`src/rtl/mem_ctrl.sv`:
```
// Arbitrates the load/store queue (priority) and instruction fetch onto a byte-wide RAM; optional MEM_CTRL_IO_GUARD_EN stalls I/O-window stores.
// Latency: n+1 cycles from the first address to the success pulse for n-byte reads; n cycles for writes; one IDLE cycle between accesses.
// Backpressure: stores are absorbed in an LSB_Q_DEPTH queue flagged by lsb_req_full; rdy low freezes everything.
module mem_ctrl #(
    parameter int         LSB_Q_DEPTH = 4,
    parameter logic [1:0] IO_BASE_HI  = 2'b11
) (
    input  logic        clk,
    input  logic        rst,
    input  logic        rdy,
    input  logic        jump_flag,
    input  logic        mem_enable,
    input  logic [2:0]  op_size,
    input  logic [31:0] mem_addr,
    input  logic [31:0] mem_wdata,
    input  logic        mem_wr_tag,
    output logic        mem_success,
    output logic [31:0] mem_rdata,
    output logic        lsb_req_full,
    input  logic        if_enable,
    input  logic [31:0] if_addr,
    output logic        if_success,
    output logic [31:0] if_rdata,
    input  logic [7:0]  ram_din,
    output logic [7:0]  ram_dout,
    output logic [31:0] ram_a,
    output logic        ram_wr,
    input  logic        io_buffer_full
);
    localparam int PW = $clog2(LSB_Q_DEPTH);
    localparam int CW = PW + 1;
    localparam logic [CW-1:0] FULL_TH = CW'(LSB_Q_DEPTH - 1);

    typedef enum logic [1:0] {IDLE, LSB_RD, LSB_WR, IF_RD} state_t;
    typedef struct packed {
        logic        wr;
        logic [2:0]  size;
        logic [31:0] addr;
        logic [31:0] wdata;
    } req_t;

    req_t          q_mem [LSB_Q_DEPTH];
    req_t          head, q_in;
    logic [PW-1:0] q_head, q_tail, q_last, q_widx;
    logic [CW-1:0] q_cnt, q_cnt_nxt;
    logic          q_push, q_pop, q_drop;

    state_t      state, state_nxt;
    logic [2:0]  cnt, cnt_nxt, size;
    logic [31:0] base, wdata, rbuf, rd_word, addr_cur;
    logic        stall, start_if, reading, rd_done;

    assign head   = q_mem[q_head];
    assign q_in   = '{wr: mem_wr_tag, size: op_size, addr: mem_addr, wdata: mem_wdata};
    assign q_last = q_tail - PW'(1);

    // A flushed load is never enqueued; a queued load is always the tail entry.
    assign q_push    = rdy && mem_enable && !(jump_flag && !mem_wr_tag);
    assign q_drop    = rdy && jump_flag && (q_cnt != '0) && !q_mem[q_last].wr;
    assign q_pop     = rdy && (state == IDLE) && (q_cnt != '0) && !(q_drop && q_cnt == CW'(1));
    assign q_widx    = q_drop ? q_last : q_tail;
    assign q_cnt_nxt = q_cnt + CW'(q_push) - CW'(q_pop) - CW'(q_drop);

    assign start_if = rdy && (state == IDLE) && (q_cnt == '0) && if_enable && !jump_flag;
    assign reading  = (state == LSB_RD) || (state == IF_RD);
    assign rd_done  = (cnt == size);
    assign addr_cur = base + 32'(cnt);
    // Byte cnt-1 arrives on ram_din one cycle after its address.
    assign rd_word  = rbuf | (32'(ram_din) << {cnt - 3'd1, 3'b000});

`ifdef MEM_CTRL_IO_GUARD_EN
    assign stall = (state == LSB_WR) && io_buffer_full && (addr_cur[17:16] == IO_BASE_HI);
`else
    assign stall = 1'b0 & io_buffer_full;
`endif

    always_comb begin
        state_nxt = state;
        cnt_nxt   = cnt;
        if (rdy) begin
            case (state)
                IDLE: begin
                    if (q_pop) begin
                        state_nxt = head.wr ? LSB_WR : LSB_RD;
                        cnt_nxt   = 3'd0;
                    end else if (start_if) begin
                        state_nxt = IF_RD;
                        cnt_nxt   = 3'd0;
                    end
                end
                LSB_RD, IF_RD: begin
                    if (jump_flag || rd_done) state_nxt = IDLE;
                    else                      cnt_nxt   = cnt + 3'd1;
                end
                LSB_WR: begin
                    if (!stall) begin
                        if (cnt == size - 3'd1) state_nxt = IDLE;
                        else                    cnt_nxt   = cnt + 3'd1;
                    end
                end
                default: state_nxt = IDLE;
            endcase
        end
    end

    always_comb begin
        ram_a    = '0;
        ram_dout = '0;
        ram_wr   = 1'b0;
        if (state != IDLE) ram_a = addr_cur;
        if (state == LSB_WR) begin
            ram_dout = 8'(wdata >> {cnt, 3'b000});
            ram_wr   = rdy && !stall;
        end
    end

    always_ff @(posedge clk) begin
        if (q_push) q_mem[q_widx] <= q_in;
    end

    always_ff @(posedge clk) begin
        if (rst) begin
            state        <= IDLE;
            cnt          <= '0;
            size         <= '0;
            base         <= '0;
            wdata        <= '0;
            rbuf         <= '0;
            q_head       <= '0;
            q_tail       <= '0;
            q_cnt        <= '0;
            lsb_req_full <= 1'b0;
            mem_success  <= 1'b0;
            mem_rdata    <= '0;
            if_success   <= 1'b0;
            if_rdata     <= '0;
        end else begin
            state        <= state_nxt;
            cnt          <= cnt_nxt;
            q_cnt        <= q_cnt_nxt;
            q_head       <= q_head + PW'(q_pop);
            q_tail       <= q_tail + PW'(q_push) - PW'(q_drop);
            lsb_req_full <= (q_cnt_nxt >= FULL_TH);
            mem_success  <= 1'b0;
            if_success   <= 1'b0;
            if (q_pop) begin
                size  <= head.size;
                base  <= head.addr;
                wdata <= head.wdata;
                rbuf  <= '0;
            end else if (start_if) begin
                size <= 3'd4;
                base <= if_addr;
                rbuf <= '0;
            end
            if (rdy && reading && cnt != 3'd0) rbuf <= rd_word;
            if (rdy && reading && rd_done && !jump_flag) begin
                if (state == LSB_RD) begin
                    mem_success <= 1'b1;
                    mem_rdata   <= rd_word;
                end else begin
                    if_success <= 1'b1;
                    if_rdata   <= rd_word;
                end
            end
        end
    end
endmodule

```
`config.mk`:
```
export PLATFORM = asap7
export DESIGN_NAME = mem_ctrl
export DESIGN_NICKNAME = d
export VERILOG_FILES = /design/src/rtl/mem_ctrl.sv
export SDC_FILE = /design/constraint.sdc
export NUM_CORES = 1
export LEC_CHECK = 0
export BUFFER_PORTS_ARGS = -buffer_cell BUFx2_ASAP7_75t_R
export CELL_PAD_IN_SITES_DETAIL_PLACEMENT = 1
export CELL_PAD_IN_SITES_GLOBAL_PLACEMENT = 1
export CORE_ASPECT_RATIO = 1.1
export CORE_MARGIN = 1
export CORE_UTILIZATION = 48
export CORNER = BC
export CTS_BUF_LIST = BUFx8_ASAP7_75t_R BUFx16f_ASAP7_75t_R
export CTS_CLUSTER_DIAMETER = 5
export DETAILED_ROUTE_END_ITERATION = 6
export GPL_ROUTABILITY_DRIVEN = 0
export PLACE_DENSITY_LB_ADDON = 0.12
export SYNTH_ARGS = -nofsm -noshare
export SYNTH_HDL_FRONTEND = slang
export SYNTH_SLANG_ARGS = --single-unit
```
`constraint.sdc`:
```
# times in ps, capacitances in fF
create_clock -name clk -period 390 [get_ports clk]
set_input_delay 39 -clock clk [delete_from_list [all_inputs] [get_ports clk]]
set_output_delay 39 -clock clk [all_outputs]
set_load 1 [all_outputs]
```
==> results.json, run 1 <==
{
  "cts_made_buffers": 59,
  "drc": 0,
  "p_leak_uw": 0.2473,
  "synth_cell_types": 38,
  "synth_top_area_cell": "DFFHQNx1",
  "instances_no_fill": 3094,
  "dr.pass1.iters": 4,
  "syn_to_final_growth_pct": 19.44,
  "finalCoreUtilization": 0.5814,
  "htree_levels": 2,
  "syn-mean-instance-area_um2": 0.1268,
  "yosysSeqAreaShare": 0.4274,
  "ys_top_cells_by_count": "450 x DFFHQNx1, 407 x NAND2x1, 282 x OA211x2",
  "routedWlPerCell_um": 2.301,
  "fmax_ghz": 2.577,
  "yosys_warnings": 1,
  "drt_iter0_markers": 452,
  "synthArstFlopShare": 0,
  "drive_gt1_frac": 0.4472,
  "worstSetupStartpointType": "flip-flop",
  "design.core.area_um2": 630.8,
  "wl_m3_um": 3562,
  "portBuffers": 221,
  "rsz0062_at_grt": "yes",
  "fin_crit_sh": 0.9950,
  "clk_path_buf_depth": 3,
  "grt_max_degree": 70,
  "dieArea_um2": 744.8,
  "cp.arrival_ps": 349,
  "cts_tree": "built",
  "slew_violations": 0,
  "worst_hold_path_type": "in -> reg",
  "status": "finished, final reports clean",
  "viasPerCell": 7.287,
  "tightest_slew_ps": 144.6,
  "route.m4.wl_um": 485,
  "cpPeakStageDelay_ps": 41,
  "wl_m2_um": 2871,
  "pin_count": 223,
  "grt_overflow_total": 0,
  "worst-path-buf-inv": 3,
  "hold_violations": 0,
  "finalSetupViolations": 0,
  "synthesis.instances": 2421,
  "grt_pass1_wl_um": 11120,
  "min_period_ps": 388.0,
  "dpl.cell_count": 2694,
  "crit_family": "simple AND/OR/NAND/NOR gates",
  "dp_hpwl_um": 4497,
  "nets": 2968,
  "crit_chain": "BUFx6f -> OA22x2 -> OA22x2 -> OR5x1 -> BUFx3 -> OR3x2 -> OR2x2 -> XOR2x2 -> AND2x2 -> BUFx3",
  "die_w_um": 26.11,
  "synth_flop_cell": "DFFHQNx1",
  "diodes": 0,
  "synth_top_area_share": 0.4274,
  "totalPowerFinal_uw": 7230,
  "p_per_area_mw_per_mm2": 19720,
  "cp-end-kind": "primary output",
  "crit_required_ps": 351,
  "grt_usage": 0.1129,
  "fp.dieH_um": 28.52,
  "antenna_left": 0,
  "clock_latency_ps": 80,
  "maxCapViolations": 0,
  "grt_pass1_vias": 21910,
  "syn_area_um2": 307.0,
  "synth.most_common_cell": "DFFHQNx1",
  "dr_total_vias": 22550,
  "initial_utilization": 0.4867,
  "peakVddDrop_mv": 6.565,
  "synth_area_leaders": "DFFHQNx1 43%, NAND2x1 12%, OA211x2 11%",
  "row_count": 97,
  "slowest_stage": "OR5x1",
  "wirelength_um": 7118,
  "timing.slew.headroom": 0.5480,
  "synth_seq_cells": 450,
  "cts_root_buffer": "BUFx8",
  "fin_skew_ps": 9.618,
  "syn-num-nets": 2537,
  "cts.clk_slew.worst_paths_ps": 10,
  "cp_max_fo": 7,
  "clock-sinks": 450,
  "crit_type": "reg -> out"
}
==> power breakdown <==
part           internal [uW]  switching, uW
Combinational           1080            707
Clock                   1540            933
Sequential              2590            390
==> per-layer routing <==
layer	share of wire	GRT usage
M2	0.40	0.2619
M3	0.50	0.2383
M4	0.068	0.02363
M5	0.028	0.02418
M6	0	0
M7	0	0
==> path summary, 6_finish.rpt <==
kind                     start  cells past startpoint           end  slack (ps)
hold reg to reg   q_mem[3][21]                      2  q_mem[3][21]          45
hold / removal     mem_addr[2]                      4  q_mem[1][34]           3
setup reg to reg     q_tail[0]                      9  q_mem[2][58]          53
setup / recovery        cnt[1]                     10     ram_a[17]           2
==> worst register-to-register path: stages (launching register included) <==
cell and delay [ps]:
DFFHQNx1 70, NOR2x1 19, AOI22x1 14, AND4x2 30
XNOR2x2 28, OR3x4 68, BUFx6f 49, NAND2x1 20
OA21x2 17, BUFx2 13
==> cell usage in the layout (no fill, tap or decap), types with 16 or more instances in the layout <==
cell type  synthesis  final
NOR2x1           129    129
OAI22x1           16     16
BUFx2            166    493
OAI21x1           34     34
OR3x1            109    104
NAND2x1          407    407
BUFx6f             2     21
OA211x2          282    282
BUFx3             20     45
AND3x1            30     30
AO21x1           140    138
OA21x2           250    250
AND2x2            45     45
BUFx16f            0     57
DFFHQNx1         450    446
INVx1            264    264
==> per-stage QoR <==
step	setup WS, ps	instance area (um2)	setup TNS [ps]	hold slack [ps]
finish	1.968	366.7	0	3.030
global route	-5.784	366.7	-14.57	0.1789
CTS	-0.5276	365.2	-0.5276	0.1861
detailed placement	68.44	320.1	0	44.90
global placement	73.95	320.1	0	44.90
floorplan	66.58	307.0	0	42.58
==> final cells by class <==
class / count / area, um2
Clock inverter: 42 / 4.884
Timing Repair Buffer: 559 / 42.94
Inverter: 265 / 11.63
Sequential cell: 450 / 131.3
Fill cell: 4545 / 264.1
Multi-Input combinational cell: 1517 / 150.3
Tap cell: 194 / 5.657
Clock buffer: 67 / 20.03
==> cell families after synthesis <==
family	Yosys count	synth area share
AO/OA/AOI/OAI	741	0.2594
flip-flops	450	0.4274
buffers and inverters	454	0.08425
AND/OR/NAND/NOR	750	0.2154
adder cells (fa/ha/maj)	3	0.001520
XOR/XNOR	23	0.01202
==> registers in the layout, indices dropped and copies added, names as in the netlist <==
name / count
q_mem: 272
base: 32
if_rdata: 32
mem_rdata: 32
rbuf: 32
wdata: 32
cnt: 3
q_cnt: 3
size: 3
q_head: 2
q_tail: 2
state: 2
if_success: 1
lsb_req_full: 1
mem_success: 1
==> repair_timing <==
item                                   4_1_cts  5_1_grt
pin swaps                                    6       10
hold buffers                               270        6
setup buffers                                4       11
setup endpoints to repair                    5        9
resized for setup                            4        7
endpoints found under the hold margin      310       12
No activity file was read; power rests on OpenSTA's default activity.
==> run 2: changes to the inputs <==
--- a/config.mk
+++ b/config.mk
@@ -10,7 +10,7 @@
 export CELL_PAD_IN_SITES_GLOBAL_PLACEMENT = 1
 export CORE_ASPECT_RATIO = 1.1
 export CORE_MARGIN = 1
-export CORE_UTILIZATION = 48
+export CORE_UTILIZATION = 51
 export CORNER = BC
 export CTS_BUF_LIST = BUFx8_ASAP7_75t_R BUFx16f_ASAP7_75t_R
 export CTS_CLUSTER_DIAMETER = 5
==> constraint.sdc (replaced) <==
# times in ps, capacitances in fF
create_clock -name clk -period 460 [get_ports clk]
set_input_delay 46 -clock clk [delete_from_list [all_inputs] [get_ports clk]]
set_output_delay 46 -clock clk [all_outputs]
set_load 1 [all_outputs]
==> results.json, run 2 (synthesis results as in run 1) <==
{
  "status": "finished, final reports clean",
  "timing.slew.headroom": 0.2956,
  "grt_use_m4": 0.02630,
  "wirelength_um": 6854,
  "routedWlPerCell_um": 2.326,
  "cts_made_buffers": 58,
  "cts_root_buffer": "BUFx8",
  "cp-end-kind": "primary output",
  "row_count": 95,
  "finalSetupViolations": 0,
  "num-fill-cells": 4277,
  "hold_violations": 0,
  "dp_hpwl_um": 4352,
  "layout_common_cells": "449 x DFFHQNx1, 407 x NAND2x1, 386 x BUFx2",
  "initial_utilization": 0.5131,
  "fin_crit_sh": 0.9189,
  "fin_skew_ps": 8.062,
  "grt_max_degree": 93,
  "regMostFlops": "q_mem",
  "rrSetupSlack_ps": 97,
  "min_period_ps": 422.7,
  "pin_count": 223,
  "drive_gt1_frac": 0.4160,
  "drt_iter0_markers": 471,
  "stdcell_area_um2": 356.5,
  "maxCapViolations": 0,
  "fin_hold_ws_ps": 5.800,
  "post_cts_resized": 0,
  "crit_type": "reg -> out",
  "rsz0062_at_grt": "no",
  "grt_pass1_wl_um": 10750,
  "cp.arrival_ps": 377,
  "comb_power_share": 0.228,
  "dr.pass1.iters": 4,
  "place_area_um2": 318.8,
  "viasPerCell": 7.412,
  "netSwitchingFraction": 0.2734,
  "dieArea_um2": 704.2,
  "tightest_slew_ps": 225.4,
  "clock-sinks": 450,
  "p_per_area_mw_per_mm2": 17030,
  "setup_tns_ps": 0,
  "wl_m3_um": 3393,
  "worstSetupStartpointType": "flip-flop",
  "layout_commonest_cell": "DFFHQNx1",
  "route.m4.wl_um": 506,
  "worst_hold_path_type": "in -> reg",
  "grt_pass1_vias": 21260,
  "die_w_um": 25.39,
  "drc": 0,
  "dr_total_vias": 21840,
  "p_leak_uw": 0.2392,
  "postCtsHoldBufs": 163,
  "m2_usage": 0.2662,
  "grt_use_m3": 0.2452,
  "portBuffers": 221,
  "cts_tree": "built",
  "peakVddDrop_mv": 5.140,
  "p_sw_uw": 1660,
  "wl_m2_um": 2747,
  "clk_path_buf_depth": 3,
  "busiest_layer": "M2",
  "slew_violations": 0,
  "p_int_uw": 4411,
  "pwr-share-seq": 0.418,
  "design.core.area_um2": 598.4,
  "post-cts-setup-buffers": 0,
  "cp_max_fo": 21,
  "clock_latency_ps": 77,
  "p_clk_frac": 0.354,
  "cts.clk_slew.worst_paths_ps": 10,
  "diodes": 0,
  "syn_to_final_growth_pct": 16.11,
  "largest_register_ffs": 272,
  "htree_levels": 2,
  "antenna_left": 0,
  "grt_overflow_total": 0,
  "nets": 2827,
  "fmax_ghz": 2.366,
  "fp.dieH_um": 27.73,
  "grt_usage": 0.1158,
  "crit_required_ps": 414
}
[run 2: cell types whose count changed in the layout (fill, tap and decap cells not counted), sizes merged]
cell  previous run  this run
INV            303       294
BUF            626       492
[run 2: routing by layer]
metal  vias to the layer above  share of wire
M1                        8674              -
M2                       12140           0.40
M3                         839           0.50
M4                         196          0.074
M5                           0          0.030
M6                           0              0
M7                           -              0
[run 2: final timing paths]
check	end	cells past startpoint	from
min reg2reg	q_mem[3][61]	2	q_mem[3][61]
max	ram_a[26]	10	cnt[0]
min	base[1]	3	if_addr[1]
max reg2reg	q_mem[0][30]	8	q_tail[0]
[run 2: final cells by class]
type / count / area (um2) / share of cell area
repair buffers: 419 / 32.19 / 0.09031
clock buffers: 73 / 21.81 / 0.06119
clock inverters: 33 / 3.820 / 0.01072
flip-flops and latches: 450 / 131.2 / 0.3682
multi-input cells: 1517 / 150.2 / 0.4214
well taps: 190 / 5.540 / 0.01554
inverters: 265 / 11.63 / 0.03264
[run 2: through the flow]
stage	power, uW	utilization	cells	setup slack (ps)
4_1_cts	6089	0.5955	2945	32.62
3_5_place_dp	3924	0.5328	2676	106.6
3_3_place_gp	3892	0.5328	2676	112.1
2_1_floorplan	3765	-	2421	129.6
5_1_grt	6238	0.5957	2947	22.03
6_report	6072	0.5957	2947	37.29
[run 2: power by group through the flow]
stage | Clock [uW] | Combinational [uW] | Sequential, uW
5_1_grt | 2220 | 1460 | 2560
3_3_place_gp | 0 | 1320 | 2570
2_1_floorplan | 0 | 1240 | 2530
4_1_cts | 2160 | 1390 | 2540
6_report | 2150 | 1390 | 2540
3_5_place_dp | 0 | 1350 | 2580
[run 2: worst max-delay path, stage by stage (launching register included)]
cell and delay, ps:
DFFHQNx1 37, BUFx3 29, NOR2x1 16, FAx1 23
MAJx2 27, OR4x1 34, OR5x1 41, OR5x1 37
XOR2x2 26, AND2x2 14, BUFx2 14
==> run 3: changes to the inputs <==
--- a/config.mk
+++ b/config.mk
@@ -16,7 +16,8 @@
 export CTS_CLUSTER_DIAMETER = 5
 export DETAILED_ROUTE_END_ITERATION = 6
 export GPL_ROUTABILITY_DRIVEN = 0
-export PLACE_DENSITY_LB_ADDON = 0.12
+export PLACE_DENSITY = 0.88
+export REMOVE_ABC_BUFFERS = 1
 export SYNTH_ARGS = -nofsm -noshare
 export SYNTH_HDL_FRONTEND = slang
 export SYNTH_SLANG_ARGS = --single-unit
==> constraint.sdc (replaced) <==
# times in ps, capacitances in fF
create_clock -name clk -period 520 [get_ports clk]
set_input_delay 52 -clock clk [delete_from_list [all_inputs] [get_ports clk]]
set_output_delay 52 -clock clk [all_outputs]
set_load 1 [all_outputs]
==> results.json, run 3 (synthesis results as in run 1) <==
{
  "worst_hold_path_type": "in -> reg",
  "drt_iter0_markers": 456,
  "fmax_ghz": 2.362,
  "die_w_um": 25.39,
  "tightest_slew_ps": 291.7,
  "pwr-share-seq": 0.438,
  "dpl.cell_count": 2671,
  "wl_m2_um": 2502,
  "wirelength_um": 6852,
  "routedWlPerCell_um": 2.415,
  "cp-end-kind": "primary output",
  "p_sw_uw": 1420,
  "dieArea_um2": 704.2,
  "syn_to_final_growth_pct": 12.35,
  "p_clk_frac": 0.325,
  "grt_pass1_wl_um": 10730,
  "drc": 0,
  "cts_made_buffers": 49,
  "diodes": 0,
  "post-cts-setup-buffers": 0,
  "slew_violations": 0,
  "crit_type": "reg -> out",
  "cp_max_fo": 9,
  "netSwitchingFraction": 0.2770,
  "place_area_um2": 317.8,
  "slowest_stage": "OR5x1",
  "grt_usage": 0.1155,
  "clk_path_buf_depth": 3,
  "cp.arrival_ps": 371,
  "crit_top_cell": "OA22x2",
  "crit_chain": "OA22x2 -> OA22x2 -> OR5x1 -> OR3x1 -> OR4x1 -> XOR2x2 -> AND2x2 -> BUFx2",
  "wl_m3_um": 3561,
  "peakVddDrop_mv": 4.752,
  "row_count": 95,
  "instances_no_fill": 2837,
  "clock_latency_ps": 75,
  "p_per_area_mw_per_mm2": 14860,
  "seq_area_um2": 131.2,
  "postCtsHoldBufs": 74,
  "dr.pass1.iters": 4,
  "initial_utilization": 0.5131,
  "finalSetupViolations": 0,
  "nets": 2722,
  "p_leak_uw": 0.2294,
  "maxCapViolations": 0,
  "crit_required_ps": 468,
  "dr_total_vias": 21740,
  "status": "finished, final reports clean",
  "worstSetupStartpointType": "flip-flop",
  "clock-sinks": 450,
  "grt_max_degree": 118,
  "totalPowerFinal_uw": 5124,
  "grt_pass1_vias": 21330,
  "multi_input_area_um2": 150.2,
  "p_int_uw": 3704,
  "pin_count": 223,
  "cts_root_buffer": "BUFx8",
  "viasPerCell": 7.663,
  "design.core.area_um2": 598.4,
  "cts_tree": "built",
  "stdcell_area_um2": 344.9,
  "rsz0062_at_grt": "no",
  "htree_levels": 2,
  "layout_common_cells": "449 x DFFHQNx1, 407 x NAND2x1, 295 x BUFx2",
  "drive_gt1_frac": 0.3903,
  "setup_tns_ps": 0,
  "hold_violations": 0,
  "timing.slew.headroom": 0.08836,
  "fin_skew_ps": 6.853,
  "layout_commonest_cell": "DFFHQNx1",
  "num-fill-cells": 4146,
  "fin_crit_sh": 0.8140,
  "grt_overflow_total": 0,
  "post_cts_resized": 0,
  "cts.clk_slew.worst_paths_ps": 10,
  "dp_hpwl_um": 4355,
  "antenna_left": 0,
  "regMostFlops": "q_mem",
  "min_period_ps": 423.3,
  "fp.dieH_um": 27.73,
  "comb_power_share": 0.238,
  "portBuffers": 221,
  "cpPeakStageDelay_ps": 56,
  "finalCoreUtilization": 0.5765,
  "route.m4.wl_um": 587,
  "largest_register_ffs": 272
}
run 3: worst paths after layout:
| kind | startpoint | end | slack, ps | cells after the start |
|---|---|---|---|---|
| setup / recovery | base[0] | ram_a[31] | 97 | 8 |
| hold / removal | mem_wdata[24] | q_mem[1][24] | 6 | 3 |
| setup reg to reg | q_tail[0] | q_mem[0][3] | 138 | 8 |
| hold reg to reg | q_mem[3][29] | q_mem[3][29] | 45 | 2 |
run 3: power groups by stage:
stage	registers (uW)	logic, uW	clock network, uW
final	2240	1220	1660
after global routing	2260	1280	1720
after CTS	2240	1220	1670
after detailed placement	2280	1190	0
after global placement	2270	1170	0
after floorplan	2280	1120	0
run 3: area by class of cell:
cell class	count	area share
well taps	190	0.01606
repair buffers	323	0.07114
clock buffers	62	0.05385
flip-flops and latches	450	0.3805
inverters	265	0.03369
clock inverters	30	0.009257
multi-input cells	1517	0.4355
run 3: metal layers:
metal  track usage  vias up  part of all wire
M2          0.2464    12100              0.37
M5         0.02427        0             0.029
M7               0        -                 0
M4         0.02833      198             0.086
M6               0        0                 0
M3          0.2585      987              0.52
M1               -     8459                 -
run 3: critical path: cells and delay by family, from the launching register on:
family	cells	cell delay, ps
AO/OA/AOI/OAI	2	45
XOR/XNOR	1	26
buffers and inverters	1	14
flip-flops	1	50
AND/OR/NAND/NOR	4	156
run 3: through the flow:
| step | worst slack [ps] | hold slack [ps] |
|---|---|---|
| floorplan | -272.6 | 44.08 |
| global placement | 155.9 | 44.92 |
| detailed placement | 144.7 | 44.92 |
| CTS | 96.15 | 0.09142 |
| global route | 84.00 | 0.8008 |
| finish | 96.70 | 6.094 |
